The PDK used here is ASAP7 with modified .lib files: the timing, capacitance and power values were changed, while the .lef, .gds and wire RC files are unchanged. All results below are for the modified .lib, and differ from what the original PDK gives.

$ cat src/rtl/clk_div_prog.sv
// Programmable integer clock divider: clk_out = clk_in/N with a tick strobe at each period start.
// Divisor reloads are held pending and applied only at a period boundary (wrap or restart).
module clk_div_prog #(
  parameter int DIV_W     = 16,
  parameter int DIV_RESET = 2
) (
  input  logic             clk_in,
  input  logic             rst_n,
  input  logic             en,
  input  logic             restart,
  input  logic             div_load,
  input  logic [DIV_W-1:0] div_val,
  output logic             clk_out,
  output logic             tick,
  output logic [DIV_W-1:0] div_active,
  output logic             div_pending,
  output logic             div_err
);

  localparam logic [DIV_W-1:0] RST_DIV = DIV_W'(DIV_RESET);
  localparam logic [DIV_W-1:0] RST_CNT = DIV_W'(DIV_RESET - 1);

  // High-phase length ceil(N/2), one bit wider so N = 2^DIV_W-1 cannot overflow.
  function automatic logic [DIV_W:0] half_up(input logic [DIV_W-1:0] n);
    logic [DIV_W:0] s;
    s = {1'b0, n} + {{DIV_W{1'b0}}, 1'b1};
    return s >> 1;
  endfunction

  logic [DIV_W-1:0] cnt_q, cnt_d;
  logic [DIV_W-1:0] div_q, div_d;
  logic [DIV_W-1:0] pend_val_q, pend_val_d;
  logic             pend_q, pend_d;
  logic             clk_q, clk_d;
  logic             tick_q, tick_d;
  logic             err_q, err_d;

  logic             load_ok;
  logic [DIV_W-1:0] last_cnt;
  logic             wrap;
  logic             apply;
  logic [DIV_W-1:0] cnt_nx;
  logic [DIV_W:0]   half;

  always_comb begin
    cnt_d      = cnt_q;
    div_d      = div_q;
    pend_val_d = pend_val_q;
    pend_d     = pend_q;
    clk_d      = clk_q;
    tick_d     = 1'b0;
    err_d      = div_load && (div_val == '0);

    load_ok  = div_load && (div_val != '0);
    last_cnt = div_q - 1'b1;
    wrap     = en && (cnt_q == last_cnt);
    apply    = (restart || wrap) && (pend_q || load_ok);

    // A same-edge load beats an older pending value.
    if (apply) begin
      div_d  = load_ok ? div_val : pend_val_q;
      pend_d = 1'b0;
    end else if (load_ok) begin
      pend_val_d = div_val;
      pend_d     = 1'b1;
    end

    half   = half_up(div_d);
    cnt_nx = wrap ? '0 : cnt_q + 1'b1;

    if (restart) begin
      cnt_d  = '0;
      clk_d  = 1'b1;
      tick_d = 1'b1;
    end else if (en) begin
      cnt_d  = cnt_nx;
      clk_d  = ({1'b0, cnt_nx} < half);
      tick_d = wrap;
    end
  end

  always_ff @(posedge clk_in) begin
    if (!rst_n) begin
      cnt_q      <= RST_CNT;
      div_q      <= RST_DIV;
      pend_val_q <= '0;
      pend_q     <= 1'b0;
      clk_q      <= 1'b0;
      tick_q     <= 1'b0;
      err_q      <= 1'b0;
    end else begin
      cnt_q      <= cnt_d;
      div_q      <= div_d;
      pend_val_q <= pend_val_d;
      pend_q     <= pend_d;
      clk_q      <= clk_d;
      tick_q     <= tick_d;
      err_q      <= err_d;
    end
  end

  assign clk_out     = clk_q;
  assign tick        = tick_q;
  assign div_active  = div_q;
  assign div_pending = pend_q;
  assign div_err     = err_q;

endmodule

$ cat config.mk
export PLATFORM = asap7
export DESIGN_NAME = clk_div_prog
export DESIGN_NICKNAME = d
export VERILOG_FILES = /design/src/rtl/clk_div_prog.sv
export SDC_FILE = /design/constraint.sdc
export NUM_CORES = 1
export LEC_CHECK = 0
export BC_NLDM_LIB_FILES = /design/modified/asap7sc7p5t_AO_RVT_FF_nldm_211120.lib /design/modified/asap7sc7p5t_INVBUF_RVT_FF_nldm_220122.lib /design/modified/asap7sc7p5t_OA_RVT_FF_nldm_211120.lib /design/modified/asap7sc7p5t_SIMPLE_RVT_FF_nldm_211120.lib /design/modified/asap7sc7p5t_SEQ_RVT_FF_nldm_220123.lib
export BUFFER_PORTS_ARGS = -buffer_cell BUFx4_ASAP7_75t_R
export CAP_MARGIN = 20
export CORE_MARGIN = 1.5
export CORE_UTILIZATION = 50
export CORNER = BC
export CTS_CLUSTER_DIAMETER = 50
export DETAILED_ROUTE_END_ITERATION = 10
export PLACE_DENSITY = 0.7
export SLEW_MARGIN = 15
export SYNTH_ARGS = -nofsm -noshare
export SYNTH_HDL_FRONTEND = slang
export SYNTH_SLANG_ARGS = --single-unit
export TNS_END_PERCENT = 20
$ cat constraint.sdc
# times in ps, capacitances in fF
create_clock -name clk_in -period 450 [get_ports clk_in]
set_input_delay 90 -clock clk_in [delete_from_list [all_inputs] [get_ports clk_in]]
set_output_delay 90 -clock clk_in [all_outputs]
set_load 2 [all_outputs]
$ cat asap7_excerpts/config.mk
# Some lines of asap7/config.mk
# A value set with ?= is a default, which the design's own settings replace.
export DONT_USE_CELLS          = *x1p*_ASAP7* *xp*_ASAP7*
export DONT_USE_CELLS          += SDF* ICG*
export MIN_ROUTING_LAYER       ?= M2
export MIN_CLK_ROUTING_LAYER   ?= M4
export MAX_ROUTING_LAYER       ?= M7
$ cat asap7_excerpts/tech.lef
# Some lines of asap7/lef/asap7_tech_1x_201209.lef
LAYER M1
  TYPE ROUTING ;
  DIRECTION VERTICAL ;
  PITCH 0.036 ;
  WIDTH 0.018 ;
END M1
LAYER M2
  TYPE ROUTING ;
  DIRECTION HORIZONTAL ;
  WIDTH 0.018 ;
  PITCH 0.045 0.036 ;
END M2
LAYER M3
  TYPE ROUTING ;
  DIRECTION VERTICAL ;
  PITCH 0.036 ;
  WIDTH 0.018 ;
END M3
LAYER M4
  TYPE ROUTING ;
  DIRECTION HORIZONTAL ;
  PITCH 0.048 ;
  WIDTH 0.024 ;
END M4
LAYER M5
  TYPE ROUTING ;
  DIRECTION VERTICAL ;
  PITCH 0.048 ;
  WIDTH 0.024 ;
END M5
LAYER M6
  TYPE ROUTING ;
  DIRECTION HORIZONTAL ;
  PITCH 0.064 ;
  WIDTH 0.032 ;
END M6
LAYER M7
  TYPE ROUTING ;
  DIRECTION VERTICAL ;
  PITCH 0.064 ;
  WIDTH 0.032 ;
  TYPE ROUTING ;
  DIRECTION VERTICAL ;
END M7
# Some lines of asap7/lef/asap7sc7p5t_28_R_1x_220121a.lef
SITE asap7sc7p5t
  CLASS CORE ;
  SIZE 0.054 BY 0.270 ;
END asap7sc7p5t
$ cat asap7_excerpts/setRC.tcl
# Some lines of asap7/setRC.tcl
# Resistance in kohm and capacitance in fF, per um of wire. Final timing uses extracted values instead.
set_layer_rc -layer M2 -resistance 4.62311E-02 -capacitance 1.84542E-01
set_layer_rc -layer M3 -resistance 3.63251E-02 -capacitance 1.53955E-01
set_layer_rc -layer M4 -resistance 2.03083E-02 -capacitance 1.89434E-01
set_layer_rc -layer M5 -resistance 1.93005E-02 -capacitance 1.71593E-01
set_layer_rc -layer M6 -resistance 1.18619E-02 -capacitance 1.76146E-01
set_layer_rc -layer M7 -resistance 1.25311E-02 -capacitance 1.47030E-01
set_wire_rc -signal -resistance 3.23151E-02 -capacitance 1.73323E-01
set_wire_rc -clock -resistance 5.13971E-02 -capacitance 1.44549E-01
$ cat asap7_excerpts/modified/cells.lib
/* modified .lib (not the original values) */
/* Excerpt of the modified library that the flow read. It holds, for a selection of cell families,
   the type with the most total area after synthesis of run 1. Some cells of the worst setup path
   after synthesis of run 1 are included. Some of that path's arcs have their delay table, with only
   the index points near the path's slews and loads. Of an arc's conditions, only those that set its
   delay on the path are kept. The other tables are samples, cut to their first index points. All
   files have the units and conditions of the first. Everything else is left out. */
/* /design/modified/asap7sc7p5t_AO_RVT_FF_nldm_211120.lib (modified) */
library (asap7sc7p5t_AO_RVT_FF_nldm_211120) {
  delay_model : table_lookup;
  capacitive_load_unit (1,ff);
  leakage_power_unit : "1pW";
  time_unit : "1ps";
  voltage_unit : "1V";
  nom_voltage : 0.77;
  lu_table_template (delay_template_7x7_x1) {
    variable_1 : input_net_transition;
    variable_2 : total_output_net_capacitance;
  }
  cell (AO21x1_ASAP7_75t_R) {
    area : 0.08748;
    leakage_power () {
      value : 197.656;
    }
    pin (Y) {
      direction : output;
      function : "(A1 * A2) + (B)";
      timing () {
        related_pin : "B";
        timing_sense : positive_unate;
        timing_type : combinational;
        when : "(!A1 * A2)";
        cell_fall (delay_template_7x7_x1) {
          index_1 ("5, 10, 20");
          index_2 ("0.72, 1.44, 2.88");
          values ( \
            "14.6862, 16.8255, 20.5421", \
            "15.7787, 17.9197, 21.6253", \
            "17.8255, 19.9878, 23.7157" \
          );
        }
      }
    }
    pin (A1) {
      direction : input;
      capacitance : 0.520807;
    }
    pin (A2) {
      direction : input;
      capacitance : 0.532705;
    }
    pin (B) {
      direction : input;
      capacitance : 0.532949;
    }
  }
}
/* /design/modified/asap7sc7p5t_INVBUF_RVT_FF_nldm_220122.lib (modified) */
library (asap7sc7p5t_INVBUF_RVT_FF_nldm_211120) {
  lu_table_template (delay_template_7x7_x1) {
    variable_1 : input_net_transition;
    variable_2 : total_output_net_capacitance;
  }
  cell (BUFx2_ASAP7_75t_R) {
    area : 0.0729;
    leakage_power () {
      value : 224.405;
    }
    pin (Y) {
      direction : output;
      function : "A";
      timing () {
        related_pin : "A";
        timing_sense : positive_unate;
        timing_type : combinational;
        cell_rise (delay_template_7x7_x1) {
          index_1 ("10, 20");
          index_2 ("2.88, 5.76, 11.52");
          values ( \
            "11.5105, 14.342, 19.6954", \
            "13.3861, 16.2104, 21.5631" \
          );
        }
      }
    }
    pin (A) {
      direction : input;
      capacitance : 0.663598;
    }
  }
  cell (INVx1_ASAP7_75t_R) {
    area : 0.04374;
    leakage_power () {
      value : 45.3365;
    }
    pin (Y) {
      direction : output;
      function : "!A";
      timing () {
        related_pin : "A";
        timing_sense : negative_unate;
        timing_type : combinational;
        cell_rise (delay_template_7x7_x1) {
          index_1 ("5, 10");
          index_2 ("0.72, 1.44, 2.88");
          values ( \
            "5.19954, 7.1766, 11.048", \
            "6.6792, 8.86013, 12.7141" \
          );
        }
      }
    }
    pin (A) {
      direction : input;
      capacitance : 0.772599;
    }
  }
}
/* /design/modified/asap7sc7p5t_OA_RVT_FF_nldm_211120.lib (modified) */
library (asap7sc7p5t_OA_RVT_FF_nldm_211120) {
  lu_table_template (delay_template_7x7_x1) {
    variable_1 : input_net_transition;
    variable_2 : total_output_net_capacitance;
  }
  power_lut_template (power_template_7x7_x1) {
    variable_1 : input_transition_time;
    variable_2 : total_output_net_capacitance;
  }
  cell (OA211x2_ASAP7_75t_R) {
    area : 0.11664;
    leakage_power () {
      value : 196.667;
    }
    pin (Y) {
      direction : output;
      function : "(A1 * B * C) + (A2 * B * C)";
      timing () {
        related_pin : "B";
        timing_sense : positive_unate;
        timing_type : combinational;
        when : "(A1 * A2 * C)";
        cell_fall (delay_template_7x7_x1) {
          index_1 ("20, 40");
          index_2 ("1.44, 2.88");
          values ( \
            "39.6697, 43.4421", \
            "48.7874, 52.5175" \
          );
        }
      }
      internal_power () {
        related_pin : "C";
        when : "(!A1 * A2 * B)";
        rise_power (power_template_7x7_x1) {
          index_1 ("5, 10, 20");
          index_2 ("1.44, 2.88");
          values ( \
            "0.234615, 0.240748", \
            "0.232439, 0.238365", \
            "0.229739, 0.234745" \
          );
        }
      }
    }
    pin (A1) {
      direction : input;
      capacitance : 0.481638;
    }
    pin (A2) {
      direction : input;
      capacitance : 0.507673;
    }
    pin (B) {
      direction : input;
      capacitance : 0.388945;
    }
    pin (C) {
      direction : input;
      capacitance : 0.398062;
    }
  }
}
/* /design/modified/asap7sc7p5t_SIMPLE_RVT_FF_nldm_211120.lib (modified) */
library (asap7sc7p5t_SIMPLE_RVT_FF_nldm_250407) {
  lu_table_template (delay_template_7x7) {
    variable_1 : input_net_transition;
    variable_2 : total_output_net_capacitance;
  }
  power_lut_template (power_template_7x7) {
    variable_1 : input_transition_time;
    variable_2 : total_output_net_capacitance;
  }
  cell (AND2x2_ASAP7_75t_R) {
    area : 0.08748;
    cell_leakage_power : 126.118;
    leakage_power () {
      value : 126.118;
    }
    pin (Y) {
      direction : output;
      function : "(A * B)";
    }
    pin (A) {
      direction : input;
      capacitance : 0.656011;
    }
    pin (B) {
      direction : input;
      capacitance : 0.669333;
    }
  }
  cell (AND4x1_ASAP7_75t_R) {
    area : 0.10206;
    pin (Y) {
      direction : output;
      function : "(A * B * C * D)";
      timing () {
        related_pin : "B";
        timing_sense : positive_unate;
        timing_type : combinational;
        cell_fall (delay_template_7x7) {
          index_1 ("5, 10");
          index_2 ("0.72, 1.44");
          values ( \
            "8.13097, 9.55651", \
            "9.36973, 10.7972" \
          );
        }
      }
    }
    pin (A) {
      direction : input;
      capacitance : 0.762804;
    }
    pin (B) {
      direction : input;
      capacitance : 0.712076;
    }
    pin (C) {
      direction : input;
      capacitance : 0.710049;
    }
    pin (D) {
      direction : input;
      capacitance : 0.730865;
    }
  }
  cell (MAJx2_ASAP7_75t_R) {
    area : 0.13122;
    cell_leakage_power : 177.393;
    leakage_power () {
      value : 177.393;
    }
    pin (Y) {
      direction : output;
      function : "(A * B) + (A * C) + (B * C)";
      timing () {
        related_pin : "A";
        timing_sense : positive_unate;
        timing_type : combinational;
        cell_rise (delay_template_7x7) {
          index_1 ("5, 10");
          index_2 ("1.44, 2.88");
          values ( \
            "11.3871, 13.1489", \
            "12.3768, 14.1358" \
          );
        }
      }
    }
    pin (A) {
      direction : input;
      capacitance : 0.660089;
    }
    pin (B) {
      direction : input;
      capacitance : 1.2507;
    }
    pin (C) {
      direction : input;
      capacitance : 1.07706;
    }
  }
  cell (NAND2x1_ASAP7_75t_R) {
    area : 0.08748;
    cell_leakage_power : 155.539;
    leakage_power () {
      value : 155.539;
    }
    pin (Y) {
      direction : output;
      function : "(!A) + (!B)";
      timing () {
        related_pin : "B";
        timing_sense : negative_unate;
        timing_type : combinational;
        cell_rise (delay_template_7x7) {
          index_1 ("10, 20");
          index_2 ("1.44, 2.88, 5.76");
          values ( \
            "7.63562, 10.6955, 16.6547", \
            "9.8868, 13.2939, 19.2642" \
          );
        }
      }
      internal_power () {
        related_pin : "B";
        rise_power (power_template_7x7) {
          index_1 ("5, 10");
          index_2 ("0.72, 1.44, 2.88");
          values ( \
            "0.251222, 0.274667, 0.296119", \
            "0.22913, 0.24947, 0.27313" \
          );
        }
      }
    }
    pin (A) {
      direction : input;
      capacitance : 1.19767;
    }
    pin (B) {
      direction : input;
      capacitance : 1.19941;
    }
  }
  cell (NOR2x1_ASAP7_75t_R) {
    area : 0.08748;
    cell_leakage_power : 61.4697;
    leakage_power () {
      value : 61.4697;
    }
    pin (Y) {
      direction : output;
      function : "(!A * !B)";
      timing () {
        related_pin : "A";
        timing_sense : negative_unate;
        timing_type : combinational;
        cell_rise (delay_template_7x7) {
          index_1 ("5, 10, 20");
          index_2 ("0.72, 1.44, 2.88");
          values ( \
            "4.94239, 6.31843, 9.00979", \
            "5.83015, 7.25011, 9.95494", \
            "6.97387, 8.66686, 11.6724" \
          );
        }
      }
    }
    pin (A) {
      direction : input;
      capacitance : 1.05676;
    }
    pin (B) {
      direction : input;
      capacitance : 1.07106;
    }
  }
  cell (OR3x1_ASAP7_75t_R) {
    area : 0.08748;
    cell_leakage_power : 123.043;
    leakage_power () {
      value : 123.043;
    }
    pin (Y) {
      direction : output;
      function : "(A) + (B) + (C)";
    }
    pin (A) {
      direction : input;
      capacitance : 0.647158;
    }
    pin (B) {
      direction : input;
      capacitance : 0.607055;
    }
    pin (C) {
      direction : input;
      capacitance : 0.639805;
    }
  }
  cell (OR5x1_ASAP7_75t_R) {
    area : 0.11664;
    pin (Y) {
      direction : output;
      function : "(A) + (B) + (C) + (D) + (E)";
      timing () {
        related_pin : "C";
        timing_sense : positive_unate;
        timing_type : combinational;
        cell_fall (delay_template_7x7) {
          index_1 ("10, 20");
          index_2 ("0.72, 1.44, 2.88, 5.76");
          values ( \
            "24.5436, 27.0862, 31.2075, 38.0038", \
            "25.9793, 28.5197, 32.6391, 39.4364" \
          );
        }
      }
    }
    pin (A) {
      direction : input;
      capacitance : 0.561667;
    }
    pin (B) {
      direction : input;
      capacitance : 0.517253;
    }
    pin (C) {
      direction : input;
      capacitance : 0.515269;
    }
    pin (D) {
      direction : input;
      capacitance : 0.515671;
    }
    pin (E) {
      direction : input;
      capacitance : 0.556033;
    }
  }
  cell (XNOR2x1_ASAP7_75t_R) {
    area : 0.17496;
    pin (Y) {
      direction : output;
      function : "(A * B) + (!A * !B)";
      timing () {
        related_pin : "B";
        timing_sense : positive_unate;
        timing_type : combinational;
        when : "A";
        cell_fall (delay_template_7x7) {
          index_1 ("10, 20");
          index_2 ("0.72, 1.44");
          values ( \
            "15.4903, 17.3453", \
            "18.665, 20.5196" \
          );
        }
      }
    }
    pin (A) {
      direction : input;
      capacitance : 1.78209;
    }
    pin (B) {
      direction : input;
      capacitance : 1.80119;
    }
  }
  cell (XNOR2x2_ASAP7_75t_R) {
    area : 0.16038;
    cell_leakage_power : 313.361;
    leakage_power () {
      value : 313.361;
    }
    pin (Y) {
      direction : output;
      function : "(A * B) + (!A * !B)";
    }
    pin (A) {
      direction : input;
      capacitance : 1.14717;
    }
    pin (B) {
      direction : input;
      capacitance : 1.0752;
    }
  }
}
/* /design/modified/asap7sc7p5t_SEQ_RVT_FF_nldm_220123.lib (modified) */
library (asap7sc7p5t_SEQ_RVT_FF_nldm_220123) {
  lu_table_template (delay_template_7x7) {
    variable_1 : input_net_transition;
    variable_2 : total_output_net_capacitance;
  }
  power_lut_template (passive_power_template_7x1) {
    variable_1 : input_transition_time;
  }
  cell (DFFHQNx1_ASAP7_75t_R) {
    area : 0.2916;
    leakage_power () {
      value : 241.117;
    }
    pin (QN) {
      direction : output;
      function : "IQN";
      timing () {
        related_pin : "CLK";
        timing_sense : non_unate;
        timing_type : rising_edge;
        cell_rise (delay_template_7x7) {
          index_1 ("5, 10, 20");
          index_2 ("0.72, 1.44");
          values ( \
            "24.9786, 27.4438", \
            "26.1426, 28.5783", \
            "28.0399, 30.5065" \
          );
        }
      }
    }
    pin (CLK) {
      direction : input;
      capacitance : 0.490689;
      internal_power () {
        when : "(!D * !QN)";
        fall_power (passive_power_template_7x1) {
          index_1 ("5, 10, 20");
          values ( \
            "0.525555, 0.521313, 0.517537" \
          );
        }
      }
    }
    pin (D) {
      direction : input;
      capacitance : 0.584069;
    }
    ff (IQN,IQNN) {
      clocked_on : "CLK";
      next_state : "!D";
    }
  }
}
Results with the modified .lib:
; Use of the excerpt's cells after synthesis of run 1
[synth_cells_by_type]
columns = lib_cell, count, area_um2
row1 = DFFHQNx1, 52, 15.163
row2 = OA211x2, 50, 5.832
row3 = NAND2x1, 59, 5.161
row4 = XNOR2x2, 30, 4.811
row5 = AO21x1, 49, 4.287
row6 = NOR2x1, 32, 2.799
row7 = AND2x2, 28, 2.449
row8 = INVx1, 45, 1.968
row9 = OR3x1, 22, 1.925
row10 = BUFx2, 22, 1.604
row11 = XNOR2x1, 6, 1.050
row12 = AND4x1, 8, 0.816
row13 = OR5x1, 4, 0.467
row14 = MAJx2, 1, 0.131
row15 = other types (24), 122, 13.953
row16 = total, 530, 62.417

; Slew, load and delay along the worst setup path after synthesis of run 1
; Ideal clock, no wire load.
[synth_launch]
kind = input to register
port_arrival_ps = 90.0
[synth_arcs]
columns = lib_cell, arc, edge_in_out, input_transition_ps, fanout, load_cap_fF, arc_delay_ps, t_out_ps
row1 = OR4x1, D -> Y, fall -> fall, 0.0, 1, 0.62, 19.4, 109.4
row2 = OR4x1, D -> Y, fall -> fall, 7.5, 4, 3.17, 27.4, 136.9
row3 = AO21x1, A2 -> Y, fall -> fall, 17.7, 3, 3.36, 23.5, 160.4
row4 = NAND2x1, B -> Y, fall -> rise, 19.2, 3, 1.44, 9.7, 170.1
row5 = BUFx2, A -> Y, rise -> rise, 11.0, 10, 4.93, 13.7, 183.8
row6 = OAI21x1, B -> Y, rise -> fall, 12.2, 5, 2.46, 15.8, 199.6
row7 = OA211x2, B -> Y, fall -> fall, 22.1, 2, 1.58, 41.0, 240.6
row8 = OR5x1, C -> Y, fall -> fall, 15.2, 1, 1.80, 28.9, 269.4
row9 = XNOR2x1, B -> Y, fall -> fall, 13.8, 2, 1.10, 17.7, 287.1
row10 = OR2x2, B -> Y, fall -> fall, 11.7, 2, 1.15, 14.2, 301.3
row11 = OA211x2, C -> Y, fall -> fall, 5.8, 1, 0.53, 33.5, 334.8
row12 = AO21x1, B -> Y, fall -> fall, 11.7, 1, 0.53, 15.6, 350.4
row13 = AO21x1, B -> Y, fall -> fall, 6.2, 1, 0.52, 14.3, 364.7
row14 = OR5x1, D -> Y, fall -> fall, 6.1, 1, 0.70, 24.9, 389.6
row15 = AND4x1, B -> Y, fall -> fall, 9.0, 1, 0.51, 8.7, 398.3
row16 = OA211x2, A2 -> Y, fall -> fall, 4.0, 1, 0.58, 26.6, 424.9
[synth_path_end]
t_arrival_ps = 424.9
required_ps = 441.6
slack_ps = 16.7

Results with the modified .lib:
==> summary.md, run 1 <==
| Metric | Value |
|---|---|
| Drc violations | 0 |
| CP max FO | 13 |
| # setup viols final | 0 |
| Post-synth cell types | 38 |
| Synth warnings | 1 |
| Final hold violations | 0 |
| Largest net degree at the start of global routing | 31 |
| HP Class | flop to flop |
| Min Tclk post-route | 432 ps |
| PortBufs | 40 |
| Top-Level Pins | 41 |
| Post-synthesis sequential area ratio | 24.3% |
| Die ar. | 201 um2 |
| Setup Buffers After CTS | 0 |
| PwrDens | 6030 nW/um2 |
| Leakage power | 88.4 nW |
| Clock Tree Root | BUFx4 |
| Hold_buf cts | 0 |
| Final HPWL DP | 1.03 mm |
| Final setup margin | 18.0 ps |
| Area Growth Syn to Fin | 10.5% |
| Sw Share | 38.3% |
| Via density | 7.41 |
| Max Root-Sink Buffers | 2 |
| Global-route wire length before repair | 2.12 mm |
| Sequential Power Share | 35.2% |
| Slowest Stage Delay on Critical Path | 36 ps |
| GRT Total Usage | 8.21% |
| Fin crit share | 96.0% |
| Die width | 14.2 um |
| DR WL/cell | 2.03 um |
| Layout cell share with drive strength beyond 1 | 37.6% |
| Slowest CP cell | DFFHQNx1 |
| Setup TNS | 0 ps |
| Post-synthesis cell count | 530 |
| CTS Buf Count | 5 |
| Most common flop cell mapped by yosys | DFFHQNx1 |
| CTS tree | built |
| Row count | 40 |
| Status | finished, final reports clean |
| Post-route ant nets | 0 |
| Clock Sinks | 52 |
| Worst-skew pair later-pin latency | 32 ps |
| Largest area contributor in the netlist | DFFHQNx1 |
| CP arrival | 462 ps |
| Core Box Area | 120 um2 |
| Post-Place Worst Slack | 3.92 ps |
| Mapped Nets | 551 |
| Max Cap Viol | 0 |
| CP Cell Sequence | AND4x1 > AND4x2 > AND3x1 > XNOR2x2 > OR4x2 > OA211x2 > AO21x1 > OR5x1 > XNOR2x1 > OR2x2 > OA211x2 > AO21x1 > AO21x1 > OR5x1 > AND4x1 > OA211x2 |
| Die height | 14.2 um |
| VDD IR max | 2460 uV |
| Synthesized area per cell | 0.118 um2 |
| Final Max Slew Viols | 0 |
| Yosys top cell area share | 24.3% |
| Initial DRC Count | 107 |
| Comb power frac | 43.3% |
| Yosys reg bits | 52 |
| Synthesized area | 62.4 um2 |
| Fill count | 676 |
| Drt pass-1 iters | 2 |
| Critical path capture point type | flop |
| Critical setup path kind | flop to flop |
| Final Skew | 2.60 ps |
| Internal power | 0.256 mW |
| Vias in the first global route | 4301 |
| Worst path buffer plus inverter count | 0 |
| Fin nets | 589 |
| Clock share of power | 21.6% |
| CP required | 480 ps |
| GRT overflow | 0 |
| Unrepaired setup endpoints after global routing | no |
| GPL Wtd Cong | 0.541 |
| NetSw | 0.159 mW |
| Clk slew on worst S/H paths | 16 ps |
| Rel. slew slack | 57.1% |
| CP startpoint kind | flop |
| Final WL | 1.32 mm |
| Starting Density | 52.0% |
| # diodes | 0 |
| PostCTS Resize Cnt | 0 |
| Slew @ Worst Pin | 137 ps |
| Leading post-synthesis cells by cell area | DFFHQNx1 (24%), OA211x2 (9.3%), NAND2x1 (8.3%) |
| CP delay by family, top | simple AND/OR/NAND/NOR gates |
| FFs w/ async S/R, synth | 0% |
| FMAX | 2.31 GHz |
| H-tree levels | 2 |
| Via count | 4808 |
-- cell families (layout without fill, tap and decap cells) --
group,after synthesis,after routing,synth area share (%)
AND/OR/NAND/NOR,207,207,30.6
AO/OA/AOI/OAI,150,150,25.9
buffers and inverters,75,114,7.22
flip-flops,52,52,24.3
XOR/XNOR,45,45,11.7
adder cells (fa/ha/maj),1,1,0.210
-- cell usage in the layout, fill, tap and decap left out --
cell type,count
OA211x2,50
XOR2x2,9
AO21x1,49
BUFx4,45
OAI21x1,10
OR3x1,22
NAND2x2,1
XNOR2x2,30
AND5x1,2
AO21x2,1
AO31x2,1
NOR2x1,32
XNOR2x1,6
OA22x2,1
AND2x2,28
OR2x2,5
MAJx2,1
INVx3,2
AND4x2,2
AO22x1,2
AOI22x1,1
INVx1,45
OR5x1,4
INVx5,1
OA21x2,15
AOI21x1,14
NAND3x1,3
NAND2x1,59
OR4x1,10
BUFx6f,1
AND4x1,8
DFFHQNx1,52
AO221x1,4
AO32x1,1
OR4x2,1
OAI22x1,1
BUFx3,20
NOR3x1,3
AND3x1,27
-- path summary, 6_finish.rpt --
path	from	to	slack, ps	cells after the start
hold / removal	div_active[15]	div_active[15]	46	2
setup / recovery	div_active[3]	clk_out	18	16
setup reg to reg	div_active[3]	clk_out	18	16
hold reg to reg	div_active[15]	div_active[15]	46	2
-- synth_stat cells, types with 5 or more instances --
library cell	instances
OAI21x1	10
XOR2x2	9
NOR2x1	32
AND3x1	27
AO21x1	49
AOI21x1	14
DFFHQNx1	52
AND4x1	8
NAND2x1	59
BUFx2	22
OR3x1	22
INVx1	45
OR2x2	5
OA21x2	15
AND2x2	28
XNOR2x2	30
XNOR2x1	6
OR4x1	10
OA211x2	50
-- final cells by class --
cell class / instances / area [um2] / share of cell area, %
Multi-Input combinational cell: 403 / 42.7 / 62.0
Sequential cell: 52 / 15.2 / 22.0
Timing Repair Buffer: 61 / 5.98 / 8.67
Tap cell: 80 / 2.33 / 3.38
Inverter: 45 / 1.97 / 2.85
Clock buffer: 5 / 0.510 / 0.740
Clock inverter: 3 / 0.248 / 0.359
-- metrics by stage --
step	power (mW)	cell area, um2	utilization [%]	hold WS, ps	cells
2_1_floorplan	0.300	62.4	-	42.2	530
3_3_place_gp	0.328	68.2	56.8	46.2	641
3_5_place_dp	0.329	68.2	56.8	45.9	641
4_1_cts	0.416	68.9	57.4	46.1	649
5_1_grt	0.429	68.9	57.4	48.2	649
6_report	0.416	68.9	57.4	46.3	649
-- worst min-delay path, cell delays in order (launching register included) --
cell and delay (ps):
DFFHQNx1 33, AOI21x1 12, AND2x2 11
-- routing by layer --
layer	routed length, um	global-route usage [%]	vias to the layer above
M7	0	0	-
M6	0	0	0
M5	19	1.33	0
M4	95	2.40	27
M3	652	16.4	252
M2	552	19.6	2616
M1	-	-	1913
-- power by group through the flow --
| stage | Clock, mW | Sequential, mW | Combinational (mW) |
|---|---|---|---|
| 5_1_grt | 0.0953 | 0.147 | 0.187 |
| 3_3_place_gp | 0 | 0.150 | 0.178 |
| 3_5_place_dp | 0 | 0.150 | 0.179 |
| 6_report | 0.0897 | 0.146 | 0.180 |
| 4_1_cts | 0.0899 | 0.146 | 0.180 |
| 2_1_floorplan | 0 | 0.149 | 0.150 |
-- state kept, by name (all words and copies together) (netlist names) --
name,count
cnt_q,16
div_active,16
pend_val_q,16
clk_out,1
div_err,1
div_pending,1
tick,1
Note: power is estimated with default switching activity, not from simulation.
==> inputs of run 2 (changes only) <==
--- a/config.mk
+++ b/config.mk
@@ -5,6 +5,7 @@
 export SDC_FILE = /design/constraint.sdc
 export NUM_CORES = 1
 export LEC_CHECK = 0
+export ABC_AREA = 1
 export BC_NLDM_LIB_FILES = /design/modified/asap7sc7p5t_AO_RVT_FF_nldm_211120.lib /design/modified/asap7sc7p5t_INVBUF_RVT_FF_nldm_220122.lib /design/modified/asap7sc7p5t_OA_RVT_FF_nldm_211120.lib /design/modified/asap7sc7p5t_SIMPLE_RVT_FF_nldm_211120.lib /design/modified/asap7sc7p5t_SEQ_RVT_FF_nldm_220123.lib
 export BUFFER_PORTS_ARGS = -buffer_cell BUFx4_ASAP7_75t_R
 export CAP_MARGIN = 20
Results with the modified .lib:
==> run 2 against run 1 <==
  * Sequential power hardly changed
  * Combinational power is 28% higher
  * Highest routed layer unchanged
  * Worst hold slack worse by 10 ps
  * Critical endpoint unchanged
  * Maximum frequency is 16% higher
  * Worst setup slack better by 59 ps
==> summary.md, run 2 <==
| Metric | Value |
|---|---|
| H-tree levels | 2 |
| Final setup margin | 77.0 ps |
| Reg2reg path depth | 25 |
| Drt pass-1 iters | 3 |
| # diodes | 0 |
| Top-Level Pins | 41 |
| Most common cell in the netlist | NOR2x1 |
| Area of the multi-input gates | 51.6 um2 |
| VDD IR max | 1650 uV |
| Final HPWL DP | 1.15 mm |
| Rel. slew slack | 78.5% |
| Drc violations | 0 |
| Slowest Stage Delay on Critical Path | 45 ps |
| Synth warnings | 1 |
| GPL Wtd Cong | 0.530 |
| Via count | 5052 |
| Largest net degree at the start of global routing | 32 |
| Synthesized area per cell | 0.109 um2 |
| CP required | 475 ps |
| Min Tclk post-route | 373 ps |
| DR WL/cell | 1.69 um |
| Final WL | 1.36 mm |
| Top cells by count, synth | NOR2x1 (167), INVx1 (111), NAND2x1 (71) |
| Initial DRC Count | 116 |
| Worst reg2reg startpoint | div_active[2] |
| Slew @ Worst Pin | 68.9 ps |
| Largest family of logic cells by synthesized area | simple AND/OR/NAND/NOR gates |
| Core Box Area | 144 um2 |
| Sw Share | 42.1% |
| GRT Total Usage | 7.41% |
| Setup TNS | 0 ps |
| Setup Buffers After CTS | 0 |
| End of the worst register-to-register path | clk_out |
| Clock Sinks | 52 |
| FMAX | 2.68 GHz |
| CTS tree | built |
| Most common flop cell mapped by yosys | DFFHQNx1 |
| PwrDens | 5930 nW/um2 |
| M4 wire len | 78 um |
| Hold_ws | 36.2 ps |
| Layout cell share with drive strength beyond 1 | 24.3% |
| Via density | 6.29 |
| Fill count | 811 |
| R2R Setup Slk | 77 ps |
| Max Root-Sink Buffers | 2 |
| Top Metal Used | M5 |
| Clock share of power | 20.7% |
| Die height | 15.2 um |
| Fin crit share | 82.9% |
| Most common cell after layout, fill and taps aside | NOR2x1 |
| Critical setup path kind | flop to flop |
| Leading post-synthesis cells by cell area | DFFHQNx1 (21%), NOR2x1 (20%), NAND2x1 (8.4%) |
| Wl on M2 | 589 um |
| Largest area contributor in the netlist | DFFHQNx1 |
| CTS Buf Count | 5 |
| Final Max Slew Viols | 0 |
| Yosys reg bits | 52 |
| Synthesized area | 74.0 um2 |
| Max Cap Viol | 0 |
| Vias in the first global route | 4849 |
| DR WL M3 | 667 um |
| Synthesized-area fraction occupied by and/or/nand/nor cells | 52.4% |
| Die width | 15.2 um |
| Row count | 44 |
| Hold_sp | pend_val_q[6] |
| Starting Density | 51.5% |
| GRT overflow | 0 |
| Post-synthesis cell count | 677 |
| Post-synth cell types | 32 |
| Hold EP | pend_val_q[6] |
| NetSw | 0.201 mW |
| Commonest non-fill, non-tap cells in the layout | NOR2x1 (167), INVx1 (111), NAND2x1 (71), DFFHQNx1 (52), BUFx4 (45) |
| Hold_buf cts | 0 |
| Worst-skew pair later-pin latency | 31 ps |
| Post-synthesis sequential area ratio | 20.5% |
| Register area | 15.2 um2 |
| Slowest CP cell | DFFHQNx1 |
| Final Skew | 2.91 ps |
| Global-route wire length before repair | 2.25 mm |
| Post-Place Worst Slack | 49.2 ps |
| Clock Tree Root | BUFx4 |
| Clk slew on worst S/H paths | 16 ps |
| Fin nets | 735 |
| FFs w/ async S/R, synth | 0% |
| Mapped Nets | 698 |
| # setup viols final | 0 |
| Die ar. | 230 um2 |
| Internal power | 0.276 mW |
| Complex-gate fraction of the synthesized area | 14.1% |
| Unrepaired setup endpoints after global routing | no |
| Critical path capture point type | flop |
| Xor/xnor share of the synthesized area | 3.29% |
| Post-route ant nets | 0 |
| HP Class | flop to flop |
| Status | finished, final reports clean |
| CP arrival | 398 ps |
| Yosys top cell area share | 20.5% |
| PortBufs | 40 |
| Hold depth | 2 |
| Area share of fa/ha/maj cells after synthesis | 0% |
| Cell mode on critical path | NOR2x1 |
| CP max FO | 18 |
| PostCTS Resize Cnt | 0 |
| Comb power frac | 48.2% |
| Final hold violations | 0 |
| Sequential Power Share | 31.1% |
| Area Growth Syn to Fin | 8.77% |
| Leakage power | 86.8 nW |
| CP startpoint kind | flop |
-- run 2: cell count changes in the layout (fill, tap and decap cells not counted), sizes merged, moves of 23 or more --
cell,previous run,this run
NOR2,32,191
XNOR2,36,3
NOR3,3,38
OA211,50,17
INV,48,121
NAND2,60,83
AO21,50,25
-- run 2: how the worst max path moves through the flow --
stage / startpoint / endpoint / slack (ps) / cells after the start
3_5_place_dp: en / clk_out / 49 / 26
6_report: div_active[2] / clk_out / 77 / 25
5_1_grt: div_active[2] / clk_out / 63 / 27
4_1_cts: div_active[2] / clk_out / 81 / 25
2_1_floorplan: div_val[10] / clk_out / 96 / 22
3_3_place_gp: en / clk_out / 54 / 26
-- run 2: layout make-up --
cell class	instances	share of cell area, %
multi-input cells	488	64.1
flip-flops and latches	52	18.9
inverters	120	6.74
repair buffers	47	5.91
well taps	88	3.19
clock buffers	7	1.07
clock inverters	1	0.0906
-- run 2: cell families after synthesis --
family                    after synthesis
DFF                                    52
and+or+nand+nor                       376
xor gates and xnor gates               15
buffers and inverters                 137
AOI/OAI and AO/OA                      97
-- run 2: through the flow --
stage	utilization (%)	power, mW	instance area [um2]	instances
floorplan	-	0.357	73.9	677
global placement	55.3	0.381	79.5	795
detailed placement	55.3	0.383	79.5	795
CTS	56.0	0.479	80.4	803
global route	56.0	0.493	80.4	803
finish	56.0	0.477	80.4	803
-- run 2: metal layers --
metal	GRT usage [%]	vias up
M1	-	2167
M6	0	0
M3	15.5	161
M2	17.0	2706
M4	1.86	18
M5	1.17	0
M7	0	-
-- run 2: critical path, delay by kind of cell, from the launching register on --
| family | cells | cell delay [ps] |
|---|---|---|
| AND/OR/NAND/NOR | 19 | 202 |
| buffers and inverters | 3 | 51 |
| AO/OA/AOI/OAI | 3 | 52 |
| flip-flops | 1 | 45 |
-- run 2: power groups by stage --
stage	Sequential [mW]	Combinational [mW]	Clock [mW]
floorplan	0.150	0.207	0
global placement	0.152	0.229	0
detailed placement	0.152	0.231	0
CTS	0.148	0.231	0.0996
global route	0.149	0.241	0.104
finish	0.148	0.230	0.0988
==> inputs of run 3 (changes only) <==
--- a/config.mk
+++ b/config.mk
@@ -14,7 +14,7 @@
 export CORNER = BC
 export CTS_CLUSTER_DIAMETER = 50
 export DETAILED_ROUTE_END_ITERATION = 10
-export PLACE_DENSITY = 0.7
+export PLACE_DENSITY = 0.73
 export SLEW_MARGIN = 15
 export SYNTH_ARGS = -nofsm -noshare
 export SYNTH_HDL_FRONTEND = slang
==> constraint.sdc (replaced) <==
# times in ps, capacitances in fF
create_clock -name clk_in -period 320 [get_ports clk_in]
set_input_delay 64 -clock clk_in [delete_from_list [all_inputs] [get_ports clk_in]]
set_output_delay 64 -clock clk_in [all_outputs]
set_load 2 [all_outputs]
Results with the modified .lib:
==> run 3 against run 2 <==
  * Utilization up 7.2 points
  * Non-clock buffer count up 110
  * Highest routed layer unchanged
  * Global-route usage up 0.41 points
  * Worst setup slack worse by 74 ps
  * Clock skew down 0.47 ps
==> summary.md, run 3 (synthesis gave the netlist of run 2 again) <==
| Metric | Value |
|---|---|
| Hold depth | 2 |
| Hold_sp | pend_val_q[14] |
| GRT overflow | 0 |
| CP startpoint kind | flop |
| Top-Level Pins | 41 |
| Via density | 6.12 |
| GRT Total Usage | 7.82% |
| M2 Track Usage GR | 17.2% |
| DR WL/cell | 1.63 um |
| # diodes | 0 |
| Status | finished, final reports clean |
| Drc violations | 0 |
| Post-route ant nets | 0 |
| Critical path capture point type | flop |
| Final Max Slew Viols | 0 |
| Unrepaired setup endpoints after global routing | yes |
| Reg2reg path depth | 28 |
| Critical setup path kind | flop to flop |
| Slew @ Worst Pin | 65.1 ps |
| CP arrival | 342 ps |
| Fill count | 770 |
| Cell mode on critical path | NOR2x1 |
| GPL Wtd Cong | 0.532 |
| Hold EP | pend_val_q[14] |
| Layout cell share with drive strength beyond 1 | 35.4% |
| Die width | 15.2 um |
| Vias in the first global route | 5297 |
| Rel. slew slack | 79.7% |
| Starting Density | 51.5% |
| Final hold violations | 0 |
| Clk slew on worst S/H paths | 16 ps |
| Drt pass-1 iters | 4 |
| Die height | 15.2 um |
| Core Util, Final | 63.1% |
| Slowest CP cell | DFFHQNx1 |
| Clock Tree Root | BUFx4 |
| Max Cap Viol | 0 |
| FMAX | 3.16 GHz |
| Final WL | 1.49 mm |
| Fin nets | 845 |
| CTS tree | built |
| CP max FO | 8 |
| Min Tclk post-route | 317 ps |
| Clock Sinks | 52 |
| End of the worst register-to-register path | clk_out |
| HP Class | flop to flop |
| VDD IR max | 2730 uV |
| Leakage power | 115 nW |
| GR peak layer | M3 |
| PortBufs | 40 |
| Setup TNS | 0 ps |
| Final Skew | 2.44 ps |
| CP required | 345 ps |
| Max Root-Sink Buffers | 2 |
| H-tree levels | 2 |
| Via count | 5584 |
| PwrDens | 7770 nW/um2 |
| CTS Buf Count | 5 |
| Hold_buf cts | 0 |
| Area Growth Syn to Fin | 22.7% |
| Slowest Stage Delay on Critical Path | 34 ps |
| Initial DRC Count | 70 |
| Largest net degree at the start of global routing | 30 |
| Fin crit share | 99.0% |
| GR Layer Usage M4 | 1.56% |
| Die ar. | 230 um2 |
| Row count | 44 |
| Commonest non-fill, non-tap cells in the layout | NOR2x1 (161), INVx1 (110), BUFx3 (105), NAND2x1 (70), DFFHQNx1 (52) |
| # setup viols final | 0 |
| Final HPWL DP | 1.25 mm |
| Worst-skew pair later-pin latency | 31 ps |
| R2R Setup Slk | 3 ps |
| Core Box Area | 144 um2 |
| Global-route wire length before repair | 2.37 mm |
| Worst reg2reg startpoint | div_active[1] |
| M3 Use GR | 17.3% |
| Most common cell after layout, fill and taps aside | NOR2x1 |
## run 3: cell count changes in the layout (fill, tap and decap cells not counted), sizes merged
cell and change:
BUF +109
## run 3: worst max path at each step
stage	startpoint	end	cells after the start
2_1_floorplan	div_val[10]	clk_out	22
3_3_place_gp	en	clk_out	28
3_5_place_dp	en	clk_out	28
4_1_cts	div_active[0]	clk_out	28
5_1_grt	div_active[1]	clk_out	27
6_report	div_active[1]	clk_out	28
## run 3: area by class of cell
cell class	count	area, um2	share of cell area (%)
Clock inverter	1	0.0583	0.0643
Inverter	120	5.44	5.99
Sequential cell	52	15.2	16.7
Timing Repair Buffer	157	14.9	16.4
Tap cell	88	2.57	2.83
Multi-Input combinational cell	488	52.0	57.3
Clock buffer	6	0.583	0.643
## run 3: through the flow
step	worst slack (ps)	hold slack, ps	area (um2)	total power [mW]	cells
6_report	3.24	36.9	90.7	0.705	912
5_1_grt	-9.07	38.6	90.7	0.730	912
4_1_cts	0.772	37.2	88.2	0.690	889
3_5_place_dp	-19.7	36.9	87.5	0.580	882
3_3_place_gp	-13.2	35.9	87.5	0.575	882
2_1_floorplan	0.00955	35.2	74.0	0.502	677
## run 3: critical path, delay by kind of cell (launching register included)
kind | cells | cell delay, ps
AO/OA/AOI/OAI | 2 | 26
buffers and inverters | 3 | 33
flip-flops | 1 | 34
AND/OR/NAND/NOR | 23 | 208
## run 3: timing repair
action                                  4_1_cts  5_1_grt
endpoints found under the setup margin        0        1
setup buffers                                 0       21
gates resized for setup                       0       15
## run 3: where the power goes
group | total [mW] | internal, mW | switching (mW)
sequential | 0.203 | 0.190 | 0.0128
clock | 0.113 | 0.0358 | 0.0769
combinational | 0.389 | 0.185 | 0.204
## run 3: layer usage
layer	vias to the layer above	routed length (um)
M3	220	779
M6	0	0
M4	18	108
M5	0	19
M1	2387	-
M7	-	0
M2	2959	578
